**src/rtl/fetch_sequencer.sv**
```systemverilog
// -----------------------------------------------------------------------------
// fetch_sequencer
//
// Multicycle control sequencer for the 16-bit RISC datapath. A single ALU is
// shared between PC increment (PC+2), branch/jump target calculation and
// register arithmetic. This block steps each instruction through a fixed state
// sequence and drives the selects/strobes for that shared datapath. It also
// counts retired instructions and raises a sticky fault when an instruction
// fetch waits too long.
//
// Parameters
//   MEM_TIMEOUT   consecutive FETCH cycles with mem_ready low before fault
//
// Ports
//   clock         system clock, rising edge
//   reset         asynchronous, active-low reset
//   start         leave IDLE, or HALTED when no fault is set
//   halt_req      halt at the next retire boundary
//   mem_ready     instruction word valid this cycle (looked at in FETCH only)
//   instr[15:0]   instruction word, opcode = instr[15:12]
//   alu_zero      ALU ZERO flag (looked at in BRANCH only)
//   mem_read      instruction read request
//   ir_write      instruction register load strobe
//   pc_write      ProgramCounter load from ALUOUT
//   alu_srca_sel  0 = PC, 1 = register A
//   alu_srcb_sel  00 = reg B, 01 = const 2, 10 = sext(imm) << 1, 11 = unused
//   alu_op        0 = add, 1 = subtract
//   reg_write     register file write strobe
//   opcode[3:0]   latched opcode of the current instruction
//   busy          high in every state except IDLE and HALTED
//   fault         sticky fetch-timeout flag, cleared only by reset
//   instr_count   retired-instruction counter, wraps 0xFFFF -> 0x0000
// -----------------------------------------------------------------------------
module fetch_sequencer #(
  parameter int MEM_TIMEOUT = 15
) (
  input  logic        clock,
  input  logic        reset,
  input  logic        start,
  input  logic        halt_req,
  input  logic        mem_ready,
  input  logic [15:0] instr,
  input  logic        alu_zero,
  output logic        mem_read,
  output logic        ir_write,
  output logic        pc_write,
  output logic        alu_srca_sel,
  output logic [1:0]  alu_srcb_sel,
  output logic        alu_op,
  output logic        reg_write,
  output logic [3:0]  opcode,
  output logic        busy,
  output logic        fault,
  output logic [15:0] instr_count
);

  // Wide enough to hold MEM_TIMEOUT itself.
  localparam int WAIT_W = (MEM_TIMEOUT < 2) ? 1 : $clog2(MEM_TIMEOUT + 1);

  // The wait counter holds the number of already-elapsed not-ready FETCH
  // cycles, so the timeout fires during the MEM_TIMEOUT-th such cycle.
  localparam logic [WAIT_W-1:0] WAIT_LAST = WAIT_W'(MEM_TIMEOUT - 1);

  typedef enum logic [2:0] {
    S_IDLE        = 3'd0,
    S_FETCH       = 3'd1,
    S_DECODE      = 3'd2,
    S_EXEC        = 3'd3,
    S_WRITEBACK   = 3'd4,
    S_BRANCH      = 3'd5,
    S_BRANCH_TAKE = 3'd6,
    S_HALTED      = 3'd7
  } state_t;

  localparam logic [3:0] OP_ADD  = 4'h0;
  localparam logic [3:0] OP_SUB  = 4'h1;
  localparam logic [3:0] OP_BEQ  = 4'h2;
  localparam logic [3:0] OP_JMP  = 4'h3;
  localparam logic [3:0] OP_HALT = 4'hF;

  localparam logic       SRCA_PC  = 1'b0;
  localparam logic       SRCA_REG = 1'b1;
  localparam logic [1:0] SRCB_REG = 2'b00;
  localparam logic [1:0] SRCB_TWO = 2'b01;
  localparam logic [1:0] SRCB_IMM = 2'b10;

  localparam logic ALU_ADD = 1'b0;
  localparam logic ALU_SUB = 1'b1;

  state_t            state_q, state_d;
  logic [3:0]        opcode_q, opcode_d;
  logic [WAIT_W-1:0] wait_q, wait_d;
  logic              fault_q, fault_d;
  logic [15:0]       instr_count_q, instr_count_d;
  logic              retire;

  always_ff @(posedge clock or negedge reset) begin
    if (!reset) begin
      state_q       <= S_IDLE;
      opcode_q      <= 4'h0;
      wait_q        <= '0;
      fault_q       <= 1'b0;
      instr_count_q <= 16'h0000;
    end else begin
      state_q       <= state_d;
      opcode_q      <= opcode_d;
      wait_q        <= wait_d;
      fault_q       <= fault_d;
      instr_count_q <= instr_count_d;
    end
  end

  always_comb begin
    state_d       = state_q;
    opcode_d      = opcode_q;
    wait_d        = wait_q;
    fault_d       = fault_q;
    instr_count_d = instr_count_q;
    retire        = 1'b0;

    mem_read      = 1'b0;
    ir_write      = 1'b0;
    pc_write      = 1'b0;
    alu_srca_sel  = SRCA_PC;
    alu_srcb_sel  = SRCB_REG;
    alu_op        = ALU_ADD;
    reg_write     = 1'b0;

    case (state_q)
      S_IDLE: begin
        if (start) state_d = S_FETCH;
      end

      S_FETCH: begin
        mem_read = 1'b1;
        if (mem_ready) begin
          // Latch the instruction and use the idle ALU for PC <= PC + 2.
          ir_write     = 1'b1;
          opcode_d     = instr[15:12];
          alu_srca_sel = SRCA_PC;
          alu_srcb_sel = SRCB_TWO;
          alu_op       = ALU_ADD;
          pc_write     = 1'b1;
          wait_d       = '0;
          state_d      = S_DECODE;
        end else if (wait_q == WAIT_LAST) begin
          fault_d = 1'b1;
          wait_d  = '0;
          state_d = S_HALTED;
        end else begin
          wait_d = wait_q + 1'b1;
        end
      end

      S_DECODE: begin
        case (opcode_q)
          OP_ADD, OP_SUB: state_d = S_EXEC;
          OP_BEQ:         state_d = S_BRANCH;
          OP_JMP: begin
            // PC already holds PC+2, so the target is relative to that.
            alu_srca_sel = SRCA_PC;
            alu_srcb_sel = SRCB_IMM;
            alu_op       = ALU_ADD;
            pc_write     = 1'b1;
            retire       = 1'b1;
          end
          // HALT and every unassigned opcode retire here; HALT is steered
          // to HALTED by the retire logic below.
          default:        retire = 1'b1;
        endcase
      end

      S_EXEC: begin
        alu_srca_sel = SRCA_REG;
        alu_srcb_sel = SRCB_REG;
        alu_op       = opcode_q[0];
        state_d      = S_WRITEBACK;
      end

      S_WRITEBACK: begin
        reg_write = 1'b1;
        retire    = 1'b1;
      end

      S_BRANCH: begin
        // A - B; ZERO means equal.
        alu_srca_sel = SRCA_REG;
        alu_srcb_sel = SRCB_REG;
        alu_op       = ALU_SUB;
        if (alu_zero) state_d = S_BRANCH_TAKE;
        else          retire  = 1'b1;
      end

      S_BRANCH_TAKE: begin
        alu_srca_sel = SRCA_PC;
        alu_srcb_sel = SRCB_IMM;
        alu_op       = ALU_ADD;
        pc_write     = 1'b1;
        retire       = 1'b1;
      end

      S_HALTED: begin
        if (start && !halt_req && !fault_q) state_d = S_FETCH;
      end

      default: state_d = S_IDLE;
    endcase

    // halt_req only matters at this boundary, so an instruction in flight
    // always completes.
    if (retire) begin
      instr_count_d = instr_count_q + 16'd1;
      state_d       = (halt_req || (opcode_q == OP_HALT)) ? S_HALTED : S_FETCH;
    end
  end

  assign busy        = (state_q != S_IDLE) && (state_q != S_HALTED);
  assign opcode      = opcode_q;
  assign fault       = fault_q;
  assign instr_count = instr_count_q;

endmodule

```
**config.mk**
```make
export PLATFORM = asap7
export DESIGN_NAME = fetch_sequencer
export DESIGN_NICKNAME = d
export VERILOG_FILES = /design/src/rtl/fetch_sequencer.sv
export SDC_FILE = /design/constraint.sdc
export NUM_CORES = 1
export LEC_CHECK = 0
export BUFFER_PORTS_ARGS = -buffer_cell BUFx3_ASAP7_75t_R
export CAP_MARGIN = 20
export CELL_PAD_IN_SITES_DETAIL_PLACEMENT = 0
export CELL_PAD_IN_SITES_GLOBAL_PLACEMENT = 1
export CORE_MARGIN = 1.5
export CORE_UTILIZATION = 44
export CORNER = BC
export CTS_CLUSTER_SIZE = 12
export DETAILED_ROUTE_END_ITERATION = 6
export GPL_TIMING_DRIVEN = 0
export PLACE_DENSITY = 0.84
export SLEW_MARGIN = 20
export SYNTH_ARGS = -nofsm -noshare
export SYNTH_HDL_FRONTEND = slang
export SYNTH_SLANG_ARGS = --single-unit
```
**constraint.sdc**
```tcl
# times in ps, capacitances in fF
create_clock -name clock -period 575 [get_ports clock]
set_input_delay 28.75 -clock clock [delete_from_list [all_inputs] [get_ports clock]]
set_output_delay 28.75 -clock clock [all_outputs]
set_load 2 [all_outputs]
```
==> metrics.txt, run 1 <==
status complete, no violations; synthesis-to-layout area growth 27.6%; synth top area cells DFFASRHQNx1 (45%), XNOR2x2 (6.7%), INVx1 (6.1%); Final setup viols 0; syn_area_per_cell 0.140 um2; Yosys top cell area share 44.5%; top-count cell post-synth INVx1; Top FF cell, synth DFFASRHQNx1; Wirelength per Cell 1.51 um; reg-to-reg slack, setup 360 ps; Setup WS pre-CTS 365 ps; r2r startpoint state_q[0]; CTS tree done; Final Worst Setup Slack 346 ps; via count 1706; Final Max Slew Viols 0; multi-input logic area 10.8 um2; first-pass GRT wire length 743 um; Syn Inst Count 170; Seq/Total Area, Yosys 44.5%; # IOs 52; DRT antenna net count 0; Via density 5.82; clk buf depth 2; worst r2r path cells 8; fmax 4.38 GHz; critical path's largest stage delay 47 ps; commonest cells in the netlist INVx1 (33), DFFASRHQNx1 (28), OR3x1 (13), AO21x1 (12), AND2x2 (11); cell area after synthesis 23.8 um2; Crit path arrival time 200 ps; final WL 442 um; Antenna diodes 0; Final #Nets 264; Resized cells post-CTS 0; Finished Layout Cells 293; RSZ-0062 raised after global routing no; required time worst endpoint 546 ps; Placed Instances 288; final-report hold violation count 0; drt first pass iters 2; setup TNS 0 ps; Yosys warnings 1; Final GP Congestion 0.512; fin crit period 229 ps; worst slew pin tran 67.0 ps; HPWL after DPL 350 um; First DRT Iteration DRCs 32; #FFs+latches synth 28; flip-flop and latch area 10.6 um2; worst reg2reg path endpoint instr_count[11]; Worst setup SP type flop; Final Power 0.000102 W; initial core utilization 46.2%; Tot GR Track Use 5.14%; ys async rst share 100%; crit path max-delay cell type DFFASRHQNx1; CTS buffer count 3; Die Wd 10.4 um; layout cell share with drive strength beyond 1 37.3%; htree depth 1; Distinct cells, synth 29; grt ovf 0; Core ar. 51.6 um2; CTS Sinks 28; Final period util 39.7%; Worst setup startpoint state_q[1]; VDD IR max 0.00104 V; Pwr Density 3360 mW/mm2; WS Path Type reg2out; crit end category primary output; Worst slew margin 79.1%; root buf cell BUFx2; static leakage 19.9 nW; crit-path max FO 10; Fillers 316; I/O Buffers 39; crit path cell chain BUFx6f -> NAND2x1 -> OR3x1 -> INVx1 -> OR2x2 -> BUFx3; setup bufs post-CTS 0; Die H 10.4 um; largest net degree at the start of global routing 29; skew final 3.73 ps; DIE AREA 107 um2; DRC viols 0; worst hold path type in2async; clk slew on worst S/H paths 34 ps; maxcap violations 0; Fin Hold WS 0.981 ps; Rows 26; worst skew pair latency 38 ps; top cell type by total area after synthesis DFFASRHQNx1; vias in the first global route 1603
-- critical path, delay by kind of cell (launching register included) --
kind / cells / cell delay, ps
simple gates: 3 / 59
buf+inv: 3 / 52
flops: 1 / 47
-- sequential cells by signal, summed over array words and instances, names as in the netlist --
signal       cells
wait_q           4
state_q          3
instr_count     16
fault            1
opcode           4
-- report_power, final --
part	switching, W	leakage (nW)	total [W]	internal, W
clock network	0.0000218	0.283	0.0000368	0.0000150
logic	0.00000517	16.2	0.00000851	0.00000332
registers	0.000000615	3.38	0.0000569	0.0000562
-- worst max path at each step --
stage,endpoint,cells past startpoint
final,pc_write,6
after global routing,pc_write,6
after CTS,pc_write,6
after detailed placement,instr_count[11],8
after global placement,instr_count[11],8
after floorplan,instr_count[11],8
-- per-layer routing --
metal / wire [um] / vias up / track usage (%)
M1: - / 669 / -
M2: 182 / 924 / 12.0
M5: 13 / 0 / 1.76
M4: 49 / 18 / 2.07
M3: 196 / 95 / 9.31
M6: 0 / 0 / 0
M7: 0 / - / 0
-- kinds of logic (layout without fill, tap and decap cells) --
family / Yosys count / in the layout / share of synthesized area [%]
simple gates: 57 / 57 / 22.2
buf+inv: 40 / 84 / 9.97
compound gates: 31 / 31 / 14.2
flops: 28 / 28 / 44.5
xor+xnor: 13 / 13 / 8.93
other cells: 1 / 28 / 0.183
-- cell type report --
cell class / count / area share (%)
inverter: 33 / 4.75
sequential: 28 / 34.9
tie: 28 / 4.03
buffer: 7 / 3.07
multi-input combinational: 101 / 35.5
clock buffer: 4 / 1.29
timing repair buffer: 40 / 11.5
tap: 52 / 4.99
-- stage by stage --
stage / util, % / cell area, um2
6_report: 59.0 / 30.4
5_1_grt: 59.0 / 30.4
4_1_cts: 59.0 / 30.4
3_5_place_dp: 58.1 / 29.9
3_3_place_gp: 58.1 / 29.9
2_1_floorplan: - / 25.0
-- cell usage in the layout (no fill, tap or decap), types with 2 or more instances in the layout --
cell type and count:
BUFx3 40, INVx1 33, DFFASRHQNx1 28, TIEHIx1 28
OR3x1 13, AO21x1 12, AND2x2 11, OR4x1 10
XNOR2x2 10, AND3x1 7, OA21x2 6, BUFx2 6
OAI21x1 6, OR2x2 4, BUFx6f 3, NAND2x1 3
XNOR2x1 3, OA211x2 2, OR4x2 2, OA22x2 2
NOR2x1 2, AND4x1 2
-- repair_timing --
item,CTS,global route
endpoints found under the hold margin,28,0
hold buffers,1,0
setup endpoints to repair,0,0
No activity file was read; power rests on OpenSTA's default activity.
==> run 2: changes to the inputs <==
--- a/config.mk
+++ b/config.mk
@@ -10,12 +10,12 @@
 export CELL_PAD_IN_SITES_DETAIL_PLACEMENT = 0
 export CELL_PAD_IN_SITES_GLOBAL_PLACEMENT = 1
 export CORE_MARGIN = 1.5
-export CORE_UTILIZATION = 44
+export CORE_UTILIZATION = 41
 export CORNER = BC
 export CTS_CLUSTER_SIZE = 12
 export DETAILED_ROUTE_END_ITERATION = 6
 export GPL_TIMING_DRIVEN = 0
-export PLACE_DENSITY = 0.84
+export PLACE_DENSITY = 0.8
 export SLEW_MARGIN = 20
 export SYNTH_ARGS = -nofsm -noshare
 export SYNTH_HDL_FRONTEND = slang
==> constraint.sdc (replaced) <==
# times in ps, capacitances in fF
create_clock -name clock -period 230 [get_ports clock]
set_input_delay 11.5 -clock clock [delete_from_list [all_inputs] [get_ports clock]]
set_output_delay 11.5 -clock clock [all_outputs]
set_load 2 [all_outputs]
==> run 2 against run 1 <==
- via count is 0.47% lower
- sequential cell count stayed put
- design area is 1.9% higher
- sequential share of layout area is 0.64 points lower
- combinational power grew to 2.8 times the previous value
- critical path depth is 2 higher
- register-to-register slack worse by 350 ps
==> metrics.txt, run 2 (synthesis gave the netlist of run 1 again) <==
Die Wd 10.6 um (+2.6%); crit end category flop; clk slew on worst S/H paths 35 ps (about the same); layout cell share with drive strength beyond 1 39.1% (+1.8 points); Pwr Density 8370 mW/mm2 (+150%); final WL 452 um (+2.3%); Worst setup SP type flop; CTS buffer count 3 (unchanged); Worst slew margin 70.6% (-8.5 points); DRT antenna net count 0 (unchanged); Finished Cell Area 31.0 um2 (+1.9%); htree depth 1 (unchanged); Resized cells post-CTS 0 (unchanged); Tot GR Track Use 5.09% (-0.052 points); Fin Hold WS 2.74 ps (+1.76 ps); crit path max-delay cell type DFFASRHQNx1; grt ovf 0 (unchanged); RSZ-0062 raised after global routing no; CTS tree done; DIE AREA 113 um2 (+5.2%); synthesis-to-layout area growth 30.0%; fmax 4.62 GHz; first-pass GRT wire length 752 um (+1.2%); WS Path Type reg2reg; static leakage 20.2 nW (+1.5%); Die H 10.6 um (+2.6%); setup TNS 0 ps (unchanged); CP bufs+invs 4 (+1); initial core utilization 43.3% (-3.0 points); Core ar. 55.1 um2 (+6.9%); CTS Sinks 28 (unchanged); skew final 3.80 ps (+0.0682 ps); Final #Nets 271 (+2.7%); required time worst endpoint 255 ps (-291 ps); root buf cell BUFx2; Fillers 326 (+3.2%); Layout Utilization 56.2% (-2.8 points); Final Max Slew Viols 0 (unchanged); clk buf depth 2 (unchanged); max FFs per register 16 (unchanged); Most Frequent Cell on Critical Path OA21x2; # IOs 52 (unchanged); crit path cell chain INVx1 -> BUFx3 -> OA21x2 -> OA21x2 -> BUFx6f -> BUFx12f -> OR4x1 -> XNOR2x1; DP Area 30.0 um2 (+0.19%); worst hold path type in2reg; cell family with most CP delay buffers and inverters; Wirelength per Cell 1.50 um (-0.79%); Final GP Congestion 0.523 (+2.2%); Via density 5.62 (-3.4%); final-report hold violation count 0 (unchanged); vias in the first global route 1625 (+1.4%); Antenna diodes 0 (unchanged); Crit path arrival time 242 ps (+42 ps); I/O Buffers 39 (unchanged); HPWL after DPL 351 um (+0.43%); critical path's largest stage delay 63 ps (+16 ps); drt first pass iters 2 (unchanged); commonest non-fill, non-tap cell in the layout BUFx3; Rows 27 (+3.8%); maxcap violations 0 (unchanged); DRC viols 0 (unchanged); worst slew pin tran 94.2 ps (+27.1 ps); worst skew pair latency 38 ps (about the same); largest net degree at the start of global routing 29 (unchanged); VDD IR max 0.00308 V (+200%); commonest cells after routing, fill and taps aside BUFx3 (40), INVx1 (33), DFFASRHQNx1 (28), TIEHIx1 (28); crit-path max FO 10 (unchanged); via count 1698 (-0.47%); First DRT Iteration DRCs 21 (-34%); Final setup viols 0 (unchanged); fin crit period 217 ps; Final period util 94.1%; status complete, no violations
-- run 2: power by group --
group	switching [W]	internal (W)	leakage (nW)
clock	0.0000554	0.0000377	0.283
combinational	0.0000137	0.0000103	16.5
sequential	0.00000152	0.000141	3.38
-- run 2: layout make-up --
type                       count  area (um2)  area share, %
buffer                         7       0.933           3.01
clock buffer                   4       0.394           1.27
inverter                      33        1.44           4.66
multi-input combinational    101        10.8           34.9
sequential                    28        10.6           34.3
tap                           54        1.57           5.08
tie                           28        1.22           3.95
timing repair buffer          47        3.99           12.9
-- run 2: routing by layer --
layer  global-route usage [%]  vias to the layer above  wire, um
M7                          0                        -         0
M6                          0                        0         0
M5                      0.932                        0         7
M4                       3.21                       11        52
M3                       9.81                       66       209
M2                       10.9                      938       182
M1                          -                      683         -
-- run 2: stage by stage --
step | cells | total power [W] | setup slack [ps]
after CTS | 302 | 0.000261 | 13.0
after global routing | 302 | 0.000268 | 6.17
after global placement | 290 | 0.000168 | 19.8
after floorplan | 197 | 0.000156 | 32.6
final | 302 | 0.000259 | 13.5
after detailed placement | 290 | 0.000168 | 19.2
-- run 2: final timing paths --
kind	start	end	slack [ps]	cells past startpoint
worst min register to register	fault	fault	37	1
worst min-delay path	start	state_q[0]	3	4
worst max register to register	state_q[0]	instr_count[11]	13	8
max in group asynchronous	reset	instr_count[1]	202	3
min in group asynchronous	reset	instr_count[11]	4	3
worst max-delay path	state_q[0]	instr_count[11]	13	8
-- run 2: repair_timing --
| item | CTS | global route |
|---|---|---|
| setup endpoints to repair | 0 | 0 |
| hold buffers | 8 | 0 |
| setup buffers | 0 | 0 |
| hold endpoints to repair | 34 | 0 |
-- run 2: worst register-to-register path: stages, from the launching register on --
cell and delay, ps:
DFFASRHQNx1 63, INVx1 14, BUFx3 22, OA21x2 16, OA21x2 17, BUFx6f 16, BUFx12f 17, OR4x1 29
XNOR2x1 10
==> run 3: changes to the inputs <==
--- a/config.mk
+++ b/config.mk
@@ -9,7 +9,6 @@
 export CAP_MARGIN = 20
 export CELL_PAD_IN_SITES_DETAIL_PLACEMENT = 0
 export CELL_PAD_IN_SITES_GLOBAL_PLACEMENT = 1
-export CORE_MARGIN = 1.5
 export CORE_UTILIZATION = 41
 export CORNER = BC
 export CTS_CLUSTER_SIZE = 12
==> run 3 against run 2 <==
- design area decreased by 0.33%
- die area decreased by 18%
- register-to-register slack about the same
- final cell count unchanged
- highest routed layer unchanged
- global-route usage is 1.3 points higher
- worst setup slack lost 0.71 ps
- clock-buffer cell count down 1
- wire length is 2.9% lower
==> metrics.txt, run 3 (synthesis gave the netlist of run 1 again) <==
Die H 9.63 um (-9.4%); DRT antenna net count 0 (unchanged); clk slew on worst S/H paths 36 ps (about the same); Rows 27 (unchanged); Placed Instances 290 (unchanged); crit end category flop; WS Path Type reg2reg; Flop pwr share 58.4% (+3.5 points); initial core utilization 43.3% (unchanged); Pwr Density 7890 mW/mm2 (-5.7%); drt first pass iters 2 (unchanged); clk buf depth 2 (unchanged); CTS buffer count 3 (unchanged); Setup WS pre-CTS 20.1 ps (+0.810 ps); # IOs 52 (unchanged); worst slew pin tran 89.9 ps (-4.24 ps); DRC viols 0 (unchanged); worst reg2reg path endpoint instr_count[13]; commonest non-fill, non-tap cell in the layout BUFx3; Finished Layout Cells 302 (unchanged); Hold Crit Depth 4 (unchanged); Clock Power Share 31.8% (-4.1 points); hold worst-path end state_q[0]; Final period util 94.4% (+0.31 points); VDD IR max 0.00237 V (-23%); Crit path arrival time 242 ps (about the same); vias in the first global route 1694 (+4.2%); Core ar. 55.1 um2 (unchanged); crit-path max FO 10 (unchanged); worst r2r path cells 8 (unchanged); hold path start start; static leakage 20.1 nW (-0.51%); Via density 5.67 (+0.88%); Die Wd 9.63 um (-9.4%); Sw Share 29.6% (+2.3 points); Comb power frac 9.8% (+0.5 points); NetSw 0.0000721 W (+2.1%); Final Power 0.000244 W (-6.0%); Final Worst Setup Slack 12.8 ps (-0.711 ps); root buf cell BUFx2; Final #Nets 271 (unchanged); reg-to-reg slack, setup 13 ps (about the same); Int Pwr 0.000172 W (-9.0%); I/O Buffers 39 (unchanged); CTS tree done; status complete, no violations; Final setup viols 0 (unchanged); maxcap violations 0 (unchanged); Resized cells post-CTS 0 (unchanged); required time worst endpoint 255 ps (about the same); DIE AREA 92.6 um2 (-18%); Worst slew margin 71.9% (+1.3 points); setup TNS 0 ps (unchanged); RSZ-0062 raised after global routing no; skew final 4.61 ps (+0.812 ps); layout cell share with drive strength beyond 1 39.1% (unchanged); Final GP Congestion 0.541 (+3.5%); grt ovf 0 (unchanged); commonest cells after routing, fill and taps aside BUFx3 (40), INVx1 (33), DFFASRHQNx1 (28), TIEHIx1 (28); first-pass GRT wire length 758 um (+0.80%); CTS Sinks 28 (unchanged); via count 1713 (+0.88%); synthesis-to-layout area growth 29.5%; Wirelength per Cell 1.45 um (-2.9%); worst skew pair latency 39 ps (about the same); htree depth 1 (unchanged); final WL 439 um (-2.9%); setup bufs post-CTS 0 (unchanged); Worst setup SP type flop; r2r startpoint state_q[0]; hold buffer count at CTS 8 (unchanged); Tot GR Track Use 6.37% (+1.3 points); worst hold path type in2reg; fin crit period 217 ps (+0.711 ps); HPWL after DPL 328 um (-6.4%); final-report hold violation count 0 (unchanged); max FFs per register 16 (unchanged); Fillers 319 (-2.1%); largest net degree at the start of global routing 29 (unchanged); Antenna diodes 0 (unchanged); fmax 4.60 GHz (-0.33%); Fin Hold WS 1.64 ps (-1.10 ps); Final Max Slew Viols 0 (unchanged); First DRT Iteration DRCs 36 (+71%)
## run 3: cell types whose count changed in the layout (fill, tap and decap cells not counted), sizes merged
cell | previous run | this run
BUF | 58 | 57
INV | 33 | 34
## run 3: per-layer routing
metal	routed length (um)	global-route usage, %	vias to the layer above
M7	0	0	-
M6	0	0	0
M5	12	1.94	0
M4	47	2.81	13
M3	206	12.6	92
M2	172	13.9	925
M1	-	-	683
## run 3: power by group through the flow
| stage | Clock [W] | Combinational, W | Sequential [W] |
|---|---|---|---|
| floorplan | 0 | 0.00000982 | 0.000147 |
| detailed placement | 0 | 0.0000209 | 0.000147 |
| finish | 0.0000776 | 0.0000239 | 0.000142 |
| global route | 0.0000842 | 0.0000254 | 0.000142 |
| CTS | 0.0000813 | 0.0000240 | 0.000142 |
| global placement | 0 | 0.0000209 | 0.000147 |
## run 3: worst max path at each step
stage                          start               to  slack [ps]  cells after the start
after CTS                 state_q[0]  instr_count[13]          14                      8
after detailed placement  state_q[0]  instr_count[11]          20                      8
after global routing      state_q[0]  instr_count[13]           6                      8
final                     state_q[0]  instr_count[13]          13                      8
after global placement    state_q[0]  instr_count[11]          20                      8
after floorplan           state_q[0]  instr_count[11]          33                      8
## run 3: final cells by class
cell class	count	area [um2]	share of cell area (%)
tap	54	1.57	5.10
buffer	7	0.933	3.02
multi-input combinational	101	10.8	35.0
tie	28	1.22	3.97
clock buffer	3	0.219	0.708
timing repair buffer	47	3.99	12.9
inverter	33	1.44	4.67
sequential	28	10.6	34.4
clock inverter	1	0.0729	0.236
## run 3: per-stage QoR
step	area, um2	util [%]
2_1_floorplan	25.0	-
3_3_place_gp	30.0	54.4
3_5_place_dp	30.0	54.4
4_1_cts	30.9	56.0
5_1_grt	30.9	56.0
6_report	30.9	56.0
## run 3: critical path, cell delays in order, from the launching register on
cell,delay (ps)
DFFASRHQNx1,62
INVx1,13
BUFx3,22
OA21x2,15
OA21x2,17
BUFx6f,15
BUFx12f,16
OR4x1,27
XNOR2x1,10
